File: src/rtl/reg_write_arbiter.sv
// reg_write_arbiter
// Round-robin arbiter for the single write port of a register bank. Four
// requesters present valid/ready write requests. One request is granted per
// cycle, and the winning write is registered onto the bank's write port. A
// requester can lock the port for a burst. A burst is released when the owner
// drops its lock request, or by force after LOCK_MAX cycles in LOCKED.
//
// Ports:
//   clk        clock; all state updates on the rising edge
//   rst        asynchronous active-low reset
//   req_valid  per-requester write request valid
//   req_lock   per-requester request to keep the port after this transfer
//   req_addr   requester i address at [i*ADDR_WIDTH +: ADDR_WIDTH]
//   req_data   requester i data at [i*REG_WIDTH +: REG_WIDTH]
//   req_ready  one-hot grant (combinational)
//   wr_en      registered write enable to the bank
//   wr_addr    registered write address
//   wr_data    registered write data
//   wr_src     registered index of the requester behind this write
//   locked     high while the port is locked by an owner
module reg_write_arbiter #(
  parameter int REG_WIDTH  = 16,
  parameter int ADDR_WIDTH = 3,
  parameter int LOCK_MAX   = 8
) (
  input  logic                    clk,
  input  logic                    rst,
  input  logic [3:0]              req_valid,
  input  logic [3:0]              req_lock,
  input  logic [4*ADDR_WIDTH-1:0] req_addr,
  input  logic [4*REG_WIDTH-1:0]  req_data,
  output logic [3:0]              req_ready,
  output logic                    wr_en,
  output logic [ADDR_WIDTH-1:0]   wr_addr,
  output logic [REG_WIDTH-1:0]    wr_data,
  output logic [1:0]              wr_src,
  output logic                    locked
);

  typedef enum logic {
    ST_IDLE   = 1'b0,
    ST_LOCKED = 1'b1
  } state_e;

  localparam logic [7:0] LOCK_MAX_C = 8'(LOCK_MAX);

  state_e                state_q, state_d;
  logic [1:0]            rr_ptr_q, rr_ptr_d;
  logic [1:0]            owner_q, owner_d;
  logic [7:0]            lock_cnt_q, lock_cnt_d;
  logic                  wr_en_q;
  logic [ADDR_WIDTH-1:0] wr_addr_q;
  logic [REG_WIDTH-1:0]  wr_data_q;
  logic [1:0]            wr_src_q;

  logic                  win_found;
  logic [1:0]            win_idx;
  logic [1:0]            scan_idx;
  logic [3:0]            grant;
  logic [1:0]            gnt_idx;
  logic                  xfer;
  logic                  xfer_lock;
  logic [ADDR_WIDTH-1:0] sel_addr;
  logic [REG_WIDTH-1:0]  sel_data;

  // Round-robin scan: first valid requester starting at rr_ptr, wrapping mod 4.
  always_comb begin
    win_found = 1'b0;
    win_idx   = 2'd0;
    scan_idx  = 2'd0;
    for (int k = 0; k < 4; k++) begin
      scan_idx = rr_ptr_q + 2'(k);
      if (!win_found && req_valid[scan_idx]) begin
        win_found = 1'b1;
        win_idx   = scan_idx;
      end else begin
        win_found = win_found;
      end
    end
  end

  // Grant selection. While LOCKED, only the owner can be granted.
  always_comb begin
    grant   = 4'b0000;
    gnt_idx = 2'd0;
    case (state_q)
      ST_IDLE: begin
        if (win_found) begin
          grant[win_idx] = 1'b1;
          gnt_idx        = win_idx;
        end else begin
          grant = 4'b0000;
        end
      end
      ST_LOCKED: begin
        grant[owner_q] = req_valid[owner_q];
        gnt_idx        = owner_q;
      end
      default: begin
        grant   = 4'b0000;
        gnt_idx = 2'd0;
      end
    endcase
  end

  // Ready is forced low while reset is held, independent of the FSM state.
  assign req_ready = rst ? grant : 4'b0000;
  assign xfer      = |(req_valid & req_ready);
  assign xfer_lock = req_lock[gnt_idx];
  assign sel_addr  = req_addr[gnt_idx*ADDR_WIDTH +: ADDR_WIDTH];
  assign sel_data  = req_data[gnt_idx*REG_WIDTH +: REG_WIDTH];

  // Next-state logic for the FSM, round-robin pointer, owner and lock counter.
  always_comb begin
    state_d    = state_q;
    rr_ptr_d   = rr_ptr_q;
    owner_d    = owner_q;
    lock_cnt_d = lock_cnt_q;
    case (state_q)
      ST_IDLE: begin
        if (xfer) begin
          if (xfer_lock) begin
            state_d    = ST_LOCKED;
            owner_d    = gnt_idx;
            lock_cnt_d = 8'd1;
          end else begin
            rr_ptr_d = gnt_idx + 2'd1;
          end
        end else begin
          rr_ptr_d = rr_ptr_q;
        end
      end
      ST_LOCKED: begin
        // A forced release takes priority over an owner transfer that still
        // requests the lock. The transfer in that cycle still goes through.
        if ((lock_cnt_q == LOCK_MAX_C) || (xfer && !xfer_lock)) begin
          state_d    = ST_IDLE;
          rr_ptr_d   = owner_q + 2'd1;
          lock_cnt_d = 8'd0;
        end else begin
          lock_cnt_d = lock_cnt_q + 8'd1;
        end
      end
      default: begin
        state_d    = ST_IDLE;
        lock_cnt_d = 8'd0;
      end
    endcase
  end

  // Arbitration state registers.
  always_ff @(posedge clk or negedge rst) begin
    if (!rst) begin
      state_q    <= ST_IDLE;
      rr_ptr_q   <= 2'd0;
      owner_q    <= 2'd0;
      lock_cnt_q <= 8'd0;
    end else begin
      state_q    <= state_d;
      rr_ptr_q   <= rr_ptr_d;
      owner_q    <= owner_d;
      lock_cnt_q <= lock_cnt_d;
    end
  end

  // Write stage. Address, data and source hold their values between writes.
  always_ff @(posedge clk or negedge rst) begin
    if (!rst) begin
      wr_en_q   <= 1'b0;
      wr_addr_q <= '0;
      wr_data_q <= '0;
      wr_src_q  <= 2'd0;
    end else if (xfer) begin
      wr_en_q   <= 1'b1;
      wr_addr_q <= sel_addr;
      wr_data_q <= sel_data;
      wr_src_q  <= gnt_idx;
    end else begin
      wr_en_q <= 1'b0;
    end
  end

  assign wr_en   = wr_en_q;
  assign wr_addr = wr_addr_q;
  assign wr_data = wr_data_q;
  assign wr_src  = wr_src_q;
  assign locked  = (state_q == ST_LOCKED);

endmodule

File: config.mk
export PLATFORM = ihp-sg13g2
export DESIGN_NAME = reg_write_arbiter
export DESIGN_NICKNAME = d
export VERILOG_FILES = /design/src/rtl/reg_write_arbiter.sv
export SDC_FILE = /design/constraint.sdc
export NUM_CORES = 1
export LEC_CHECK = 0
export BUFFER_PORTS_ARGS = -buffer_cell sg13g2_buf_2
export CELL_PAD_IN_SITES_DETAIL_PLACEMENT = 0
export CELL_PAD_IN_SITES_GLOBAL_PLACEMENT = 1
export CORE_MARGIN = 20
export CORE_UTILIZATION = 27
export DETAILED_ROUTE_END_ITERATION = 8
export GPL_TIMING_DRIVEN = 0
export HOLD_SLACK_MARGIN = 0.1
export PLACE_DENSITY_LB_ADDON = 0.1
export SYNTH_ARGS = -nofsm -noshare
export SYNTH_HDL_FRONTEND = slang
export SYNTH_SLANG_ARGS = --single-unit
File: constraint.sdc
create_clock -name clk -period 2.1 [get_ports clk]
set_clock_uncertainty 0.15 [all_clocks]
set_input_delay 0.21 -clock clk [delete_from_list [all_inputs] [get_ports clk]]
set_output_delay 0.21 -clock clk [all_outputs]
set_load 0.005 [all_outputs]
# [Yosys cells after proc, flatten, opt, wreduce, memory -nomap -nowiden]
# Cells that the tools add are included.
[op_classes] add_sub_neg=6 shifts=2 mul=1 bitwise=3 eq_ne=5 reduce_logical=15 muxes=42 order_cmp=9
[op_table] cell="variable part select 64 x 7 -> 16 bit" count=1
[op_table] cell="two-way mux 8 bit" count=3
[op_table] cell="less-than comparator 2 x 3 -> 1 bit (second input constant)" count=7
[op_table] cell="two-way mux 1 bit" count=16
[op_table] cell="two-way mux 2 bit" count=8
[op_table] cell="case mux 8 bit (2 select lines)" count=1
[op_table] cell="binary-select mux 1 bit (select 2 bit)" count=6
[op_table] cell="variable part select 12 x 5 -> 3 bit" count=1
[op_table] cell="adder 8 x 1 -> 8 bit (second input constant)" count=1
[op_table] cell="AND 4 bit" count=2
[op_table] cell="== test 8 x 4 -> 1 bit (second input constant)" count=1
[op_table] cell="two-way mux 4 bit" count=2
[op_table] cell="case mux 2 bit (2 select lines)" count=2
[op_table] cell="case mux 4 bit (2 select lines)" count=1
[op_table] cell="adder 2 x 1 -> 2 bit (second input constant)" count=3
[op_table] cell="logical AND 1 bit" count=6
[op_table] cell="!= test 2 bit (second input constant)" count=3
[op_table] cell="AND reduction 3 bit" count=2
[op_table] cell="adder 2 bit (second input constant)" count=2
[op_table] cell="demux 1 bit (select 2 bit)" count=2
[op_table] cell="greater-or-equal comparator 2 x 1 -> 1 bit (second input constant)" count=2
[op_table] cell="logical NOT 1 bit" count=4
[op_table] cell="multiplier 2 x 2 -> 4 bit (second input constant)" count=1
[op_table] cell="OR reduction 4 bit" count=1
[op_table] cell="other kinds (5)" count=5
[totals] regBits=35 elab_cells=91 in_bits=86

# [Depth between registers and ports, before layout]
# Gate-level depths: netlist of run 1.
[depth] ltp_word=25 mapped_depth=11 ltp_nobuf=8

# [Worst setup path before layout of run 1]
# OpenSTA, ideal clock, no wires.
[synth_timing] kind="register to register" start="register rr_ptr_q[1]" end="register rr_ptr_q[1]" path_slack_ns=0.395 t_arrival_ns=1.433 setup_time_ns=0.122 path_stages_with_launch=9 path_cell_list="dfrbpq_1 > nand2b_1 > a21oi_1 > or3_1 > o21ai_1 > buf_4 > mux4_1 > o21ai_1 > mux2_1"
[synth_between] elab_chain_cells=25
[synth_lines] element="start, declared" line_no="48" rtl="logic [1:0] rr_ptr_q, rr_ptr_d;"
[synth_lines] element="start signal, assigned" line_no="160" rtl="rr_ptr_q <= rr_ptr_d;"
[synth_lines] element="parallel branches: the longest is 25 deep, another holds less-than comparator 2 x 3 -> 1 bit"
# Parallel ways; which one is timed is not known. The select of a mux whose other input is x is not followed.
# A chain may end at the register's enable or synchronous reset.

# [Final worst setup path of run 1]
# Ends and elaborated chain as after synthesis.

==> results of run 1 <==
-- repair_timing --
item,in CTS,in global routing
setup buffers,0,1
endpoints found under the hold margin,0,0
resized for setup,4,4
pin swaps,0,1
hold buffers,0,0
setup endpoints to repair,15,19
-- layout make-up --
class                   count  area [um^2]
clock buffers               9        130.6
inverters                  15        83.46
repair buffers            128         1150
clock inverters             5        27.22
plain buffers              11        114.3
fillers                   932         8960
multi-input cells         143         2163
flip-flops and latches     35         1715
-- through the flow --
stage | TNS [ns] | power [W] | util, % | std cells | worst slack [ns]
4_1_cts | 0 | 0.003662 | 37.39 | 345 | 0.02333
3_3_place_gp | -0.5341 | 0.003272 | 35.48 | 316 | -0.04473
3_5_place_dp | -5.232 | 0.003318 | 36.24 | 331 | -0.3667
6_report | 0 | 0.003625 | 37.53 | 346 | 0.1882
5_1_grt | 0 | 0.003863 | 37.53 | 346 | 0.02718
2_1_floorplan | 0 | 0.002768 | - | 204 | 0.3950
-- per-layer routing --
layer | track usage [%] | up-vias | wire [um]
Metal4 | 0 | 0 | 22
Metal1 | - | 1092 | -
Metal2 | 13.17 | 909 | 5872
Metal5 | 0 | - | 0
Metal3 | 9.883 | 10 | 5150
-- synth_stat cells, types with 3 or more instances --
master / count / area, um^2
dfrbpq_1: 35 / 1715
mux2_1: 24 / 435.5
o21ai_1: 22 / 199.6
mux4_1: 21 / 800.2
inv_1: 15 / 81.65
nand2_1: 14 / 101.6
a21oi_1: 9 / 81.65
nor2_1: 8 / 58.06
and2_1: 6 / 54.43
nor4_1: 6 / 65.32
a22oi_1: 5 / 54.24
nor3_1: 5 / 45.36
buf_1: 4 / 29.03
buf_4: 4 / 58.06
a21o_1: 3 / 38.10
buf_2: 3 / 27.22
nand2b_1: 3 / 27.22
nand3_1: 3 / 27.22
nor2b_1: 3 / 27.22
-- state kept, by name, summed over array words and instances, names as in the netlist --
name	cells
lock_cnt_q	8
locked	1
owner_q	2
rr_ptr_q	2
wr_addr	3
wr_data	16
wr_en	1
wr_src	2
-- power breakdown --
part           switching (W)  internal (W)
Combinational       0.000729       0.00111
Sequential          0.000127       0.00133
Clock               0.000167      0.000164
-- worst reg2reg max path, stage by stage, from the launching register on --
cell and delay (ns):
dfrbpq_1 0.26, nand2b_1 0.11, a21oi_1 0.08, or3_1 0.22
o21ai_1 0.12, buf_4 0.15, mux4_1 0.31, o21ai_1 0.12
buf_2 0.12, mux2_1 0.16
-- cells by family (layout without fill, tap and decap cells) --
logic type      Yosys count  count (layout)  share of synthesized area, %
mux                      45              45                         30.34
simple gates             55              55                         12.16
flops                    35              35                         42.10
compound gates           42              42                         10.24
xor+xnor                  1               1                        0.3564
buf+inv                  26             168                         4.811
-- worst max path at each step --
stage	end	slack, ns	cells past startpoint
floorplan	rr_ptr_q[1]	0.39	8
global placement	wr_data[9]	-0.04	9
detailed placement	wr_data[7]	-0.37	13
CTS	wr_data[13]	0.02	9
global route	rr_ptr_q[1]	0.03	9
finish	rr_ptr_q[1]	0.19	9
==> results.txt, run 1 <==
The flow ran to the end, and the final reports show no timing, DRC or antenna violations. The post-route minimum period is 1.912 ns, and the biggest cell delay along the critical path is 0.31 ns. The worst hold path begins at wr_src[1]. STA classifies the critical path endpoint as a flop. The number of rows in the core area is 31.

The routed design has 11.05 mm of wire. The register clock-pin slew on the reported worst setup and hold paths came out at 0.04 ns. Of all nets on the critical path, the largest fanout is 8. The relative area change from synthesis to final layout was 32.16%; the worst setup slack for register-to-register paths was 0.19 ns. The number of nets handed over by synthesis was 290. Setup repair after global routing left no endpoint under its margin.

The worst reg-to-reg path cell count is 9. The clock sink count is 35, and the via total after detailed routing is 2,011. Number of hold violations in the final report: 0.

The number of distinct library cell variants in the gate-level netlist after synthesis is 28, and the wire length per cell after detailed routing is 31.92 um. Post-synthesis area per instance: 19.97 um^2. The total area inside the core boundary comes to 0.01434 mm^2.

The tools report the effective utilization at floorplan as 28.40%. The total number of tap cells is 0. For the worst-skew pair, the clock arrives at the later sink with an insertion delay of 0.22 ns. The total global routing track utilization came out at 5.675%. The standby leakage power is 587.0 nW. The die covers 0.02651 mm^2. The worst path uses 91.04% of the clock period. The die outline width was 162.8 um; the worst slew margin relative to its limit was 88.05%.

The logs give 1.87 ns for the arrival time reported for the critical path endpoint and 42.10% for the share of the yosys chip area belonging to registers. Routability-driven placement finished with a final weighted congestion of 0.5987. The most critical setup path has its startpoint at rr_ptr_q[1]. Entering global routing, the biggest net connects 9 pins. The number of antenna violations at the first check in global routing is 0. Once layout is done, the placed cells without fillers occupy 0.005383 mm^2. In the routed design, unresolved DRC markers number 0.

The startpoint kind of the worst setup timing path is a flop. Using the TritonRoute via totals, the vias-per-cell ratio works out to 5.812. TritonCTS built the clock tree. Global-route wire length before repair: 16.42 mm.

On the final layout, the worst hold slack is 0.1495 ns. The most used flip-flop cell after synthesis is dfrbpq_1. Counting stages on the worst path, the most repeated cell is o21ai_1. After legalization and detailed placement, the total HPWL measured 9.169 mm. The number of antenna diodes in the final layout is 0.

In this run the power density over the cells is 673.4 mW/mm^2. The number of H-tree branching levels was 3. Before antenna repair, the detailed router went through 4 iterations. The library cells used most frequently in the layout, excluding fill and tap cells, are buf_2, dfrbpq_1, mux2_1. Across the run, the number of max-cap violations was 0.

The run gives 87 as the number of DRC markers in iteration 0. The tools report the number of buffers added by the clock tree synthesis step as 9. In the synthesized netlist, the number of instances is 204.

Setup violations remaining at the end of the flow were counted as 0. The post-route netlist has 40.17% of its cells at a drive strength greater than 1. In the final design database the tool counted 429 nets.

The worst hold path cell count works out to 2. For this design, the slowest cell found on the critical path is mux4_1. Summing all placed instances gives a cell area of 0.005198 mm^2. STA puts the critical path data required time at 2.05 ns. Together, buffers and inverters on the worst path number 2.

IR analysis of the VDD net gives a maximum drop of 5.787 mV. The clock tree root buffer cell was buf_4. The die is 162.8 um tall. The slew at the pin with the worst max-slew slack is 0.2997 ns, and the via count of the first global-routing pass is 2,283. The register bit total from synthesis is 35. The synthesized netlist occupies a cell area of 0.004073 mm^2. The remaining global-route overflow was 0; the count of synthesis-stage warnings from yosys was 1. Once detail routing completed, the nets flagged for antenna violations numbered 0. Based on the critical path, the design can be clocked at up to 523.1 MHz. Pin placement for this block handled 113 I/O pins. For hold timing, the worst endpoint is wr_src[1]. The tools report the reg-to-reg startpoint as rr_ptr_q[1].

During placement, the flow inserted port buffers numbering 112. The setup path with the least slack is of type reg -> reg. The run gives 0 as the number of pins with negative max-slew slack in the final report. The critical path goes through nand2b_1 > a21oi_1 > or3_1 > o21ai_1 > buf_4 > mux4_1 > o21ai_1 > buf_2 > mux2_1. The path class of the tightest hold or removal check is reg -> reg. The max-fanout violation count was 0. The library cell used most frequently in the layout, excluding fill and tap cells, is buf_2. In this run the deepest clock path goes through 2 buffers.

Worst flop-to-flop path endpoint: rr_ptr_q[1]. Grouping stages by cell kind, the critical path spends the most delay in multiplexers.
(Power assumes the default switching activity.)
==> run 2: changes to the inputs <==
--- a/config.mk
+++ b/config.mk
@@ -5,7 +5,7 @@
 export SDC_FILE = /design/constraint.sdc
 export NUM_CORES = 1
 export LEC_CHECK = 0
-export BUFFER_PORTS_ARGS = -buffer_cell sg13g2_buf_2
+export BUFFER_PORTS_ARGS = -buffer_cell sg13g2_buf_4
 export CELL_PAD_IN_SITES_DETAIL_PLACEMENT = 0
 export CELL_PAD_IN_SITES_GLOBAL_PLACEMENT = 1
 export CORE_MARGIN = 20
==> run 2 against run 1 <==
Against the previous run: setup slack worse by 0.010 ns; via count down 0.25%; sequential share of layout area down 3.2 points; critical path depth unchanged; hold slack better by 0.015 ns; clock power down 3%; sequential power about the same; die area unchanged.
==> results.txt, run 2 (synthesized netlist as in run 1, its figures left out) <==
Via count of the first global-routing pass: 2,274 (-0.39%). The critical path starts at rr_ptr_q[1]. The final weighted congestion of routability-driven global placement came out at 0.6043 (+0.94%).

The run gives 0 (unchanged) as the number of hold violations in the final report. The number of DRC markers in iteration 0 came out at 62 (-29%). TritonCTS built the clock tree. The run gives 11.02 mm (-0.24%) as the wire length reported by the detailed router.

The critical-path maximum fanout is 8 (unchanged). Total buffers and inverters traversed by the critical path: 3 (+1). Number of diodes added for antenna fixing: 0 (unchanged). The flow ran to the end, and the final reports show no timing, DRC or antenna violations. The arrival time reported for the critical path endpoint is 1.87 ns (about the same), and the net switching power is 0.001018 W (-0.51%). The tools report the via total after detailed routing as 2,006 (-0.25%). Destination of the worst hold path: wr_src[0].

The worst slew margin relative to its limit was 89.03% (+0.99 points); the maximum number of pins on one net before global-route repair was 9 (unchanged). The global-route wire length before repair came out at 16.47 mm (+0.30%). The final worst-path setup slack was 0.1778 ns (-0.01039 ns).

The clock tree root buffer cell was buf_4. The run gives 0 (unchanged) as the number of design rule violations left after detail routing. The biggest cell delay along the critical path works out to 0.29 ns (-0.02 ns). The clock tree buffer depth came out at 2 (unchanged). The startpoint kind of the worst setup timing path was a flop. The area growth from synthesis to layout is 46.86%. The logs give 3 (unchanged) for the number of H-tree branching levels and 0 (unchanged) for the setup-violating endpoint count in the final report.

The tools report the remaining number of nets flagged by the antenna check after routing as 0 (unchanged). The cell occurring most often along the worst timing path was buf_4. Kind of critical path: reg -> reg. The number of buffers inserted for hold repair after clock tree synthesis was 0 (unchanged); the remaining global-route overflow was 0 (unchanged). The final worst-path cycle share was 91.53% (+0.49 points).

The run gives 9.095 mV (+57%) as the maximum ir drop on the vdd rail. The top cell types in the final layout, fill and taps aside, are buf_4, dfrbpq_1, mux2_1. The max-capacitance violation count was 0 (unchanged); the worst hold path cell count was 2 (unchanged). For the sequential group share of total power, the log shows 39.2% (-1.0 points). For the portion of total power attributed to combinational logic, the log shows 52.2% (+1.6 points).

The worst hold slack across all endpoints is 0.1648 ns (+0.01533 ns), and the worst reg-to-reg path cell count is 9 (unchanged). The worst register-to-register path ends at wr_addr[2]. For the maximum operating frequency, the log shows 520.2 MHz (-0.54%). The flip-flop count of the largest register, all copies and words added is 16 (unchanged), and the number of iterations in the first detailed-routing pass is 4 (unchanged). The finished layout cell area came out at 0.005982 mm^2 (+11%). For the setup slack at placement, the log shows -0.1461 ns (+0.2206 ns). The ratio of total power to cell area is 626.2 mW/mm^2 (-7.0%).

The proportion of layout cells with a drive suffix above 1 is 39.31% (-0.87 points). Required time at the endpoint of the critical path: 2.05 ns (about the same). Critical path endpoint category: a flop.

The run gives 0 (unchanged) as the max-fanout violation count. The sum of net half-perimeters after detailed placement was 9.488 mm (+3.5%); the number of instances in the placed design was 331 (unchanged). The clock group share of total power was 8.6% (-0.6 points); the standby leakage power was 567.0 nW (-3.4%). The startpoint identified for the worst register-to-register timing path is rr_ptr_q[1]. The register clock-pin slew on the reported worst setup and hold paths works out to 0.04 ns (about the same).

The number of buffers inserted by port buffering is 112 (unchanged), and the fraction of the core area covered by cells at the end of the flow is 41.71% (+4.2 points). The die outline width was 162.8 um (unchanged). The commonest non-fill, non-tap cell in the layout is buf_4.

The fraction of power spent switching nets was 27.17% (-1.0 points). Among all stages on the critical path, the largest delay is contributed by mux4_1. The logs give 113 (unchanged) for the number of top-level design ports and 0.002728 W (+4.8%) for the cell-internal power.

Cell family contributing the most delay on the critical path: buffers and inverters. The total global routing track utilization is 5.709% (+0.034 points). For the number of nets in the layout, the log shows 429 (unchanged).

Total number of tap cells: 0 (unchanged). Setup repair after global routing left no endpoint under its margin. The number of rows in the core area is 31 (unchanged), and the wire length per cell after detailed routing is 31.85 um (-0.24%). For the clock sink count, the log shows 35 (unchanged). The effective utilization at floorplan is 28.40% (unchanged).

The worst hold path belongs to the class reg -> reg. The total placed instance area is 0.005808 mm^2 (+12%), and the number of pins with negative max-slew slack in the final report is 0 (unchanged). The vertical die dimension works out to 162.8 um (unchanged). The number of antenna violations at the first check in global routing is 0 (unchanged), and the post-route minimum period is 1.922 ns (+0.01039 ns). The worst hold path begins at wr_src[0].

The number of buffers added by the clock tree synthesis step was 9 (unchanged). Number of standard cells in the final layout excluding fillers: 346 (unchanged). The signal on the critical path passes through nand2b_1 > a21oi_1 > or3_1 > o21ai_1 > buf_4 > buf_4 > buf_2 > mux4_1 > mux2_1. The area of the die was 0.02651 mm^2 (unchanged); the worst setup slack for register-to-register paths was 0.18 ns (about the same). The number of vias per cell was 5.798 (-0.25%); the clock network latency to the later pin of the worst-skew pair was 0.22 ns (about the same). Slew at the pin with the worst max-slew slack: 0.2750 ns (-0.02471 ns). The area of the core was 0.01434 mm^2 (unchanged).
[run 2: layer usage]
layer | routed length [um] | track usage (%) | vias to the layer above
Metal1 | - | - | 1093
Metal2 | 5907 | 13.22 | 909
Metal3 | 5102 | 9.963 | 4
Metal4 | 10 | 0 | 0
Metal5 | 0 | 0 | -
[run 2: worst max-delay path by stage]
stage               slack [ns]  depth (start not counted)     endpoint
finish                    0.18                          9   wr_addr[2]
global route              0.02                         10   wr_data[5]
CTS                       0.02                          9  wr_data[13]
detailed placement       -0.15                         12  wr_data[10]
global placement          0.09                          8  rr_ptr_q[0]
floorplan                 0.39                          8  rr_ptr_q[1]
[run 2: tightest hold or removal path: stages, from the launching register on]
cell and delay, ns:
dfrbpq_1 0.18, nor2_1 0.07, a21oi_1 0.04
[run 2: final cells by class]
cell class | instances | area [um^2]
multi-input combinational | 143 | 2163
fill | 885 | 8361
buffer | 11 | 114.3
clock buffer | 9 | 130.6
timing repair buffer | 128 | 1751
clock inverter | 5 | 27.22
inverter | 15 | 81.65
sequential | 35 | 1715
[run 2: power by group through the flow]
stage | registers, W | logic (W) | clock network [W]
5_1_grt | 0.00150 | 0.00211 | 0.000365
2_1_floorplan | 0.00145 | 0.00132 | 0
4_1_cts | 0.00148 | 0.00198 | 0.000336
3_3_place_gp | 0.00148 | 0.00193 | 0
6_report | 0.00147 | 0.00195 | 0.000322
3_5_place_dp | 0.00148 | 0.00198 | 0
[run 2: metrics by stage]
step           power, W  TNS, ns
2_1_floorplan  0.002768        0
3_3_place_gp   0.003410        0
3_5_place_dp   0.003462   -1.438
4_1_cts        0.003790        0
5_1_grt        0.003982        0
6_report       0.003746        0
[run 2: repair_timing]
item | 4_1_cts | 5_1_grt
endpoints found under the setup margin | 6 | 18
gates resized for setup | 1 | 3
pin swaps | 0 | 1
cloned | 0 | 0
setup buffers | 0 | 1
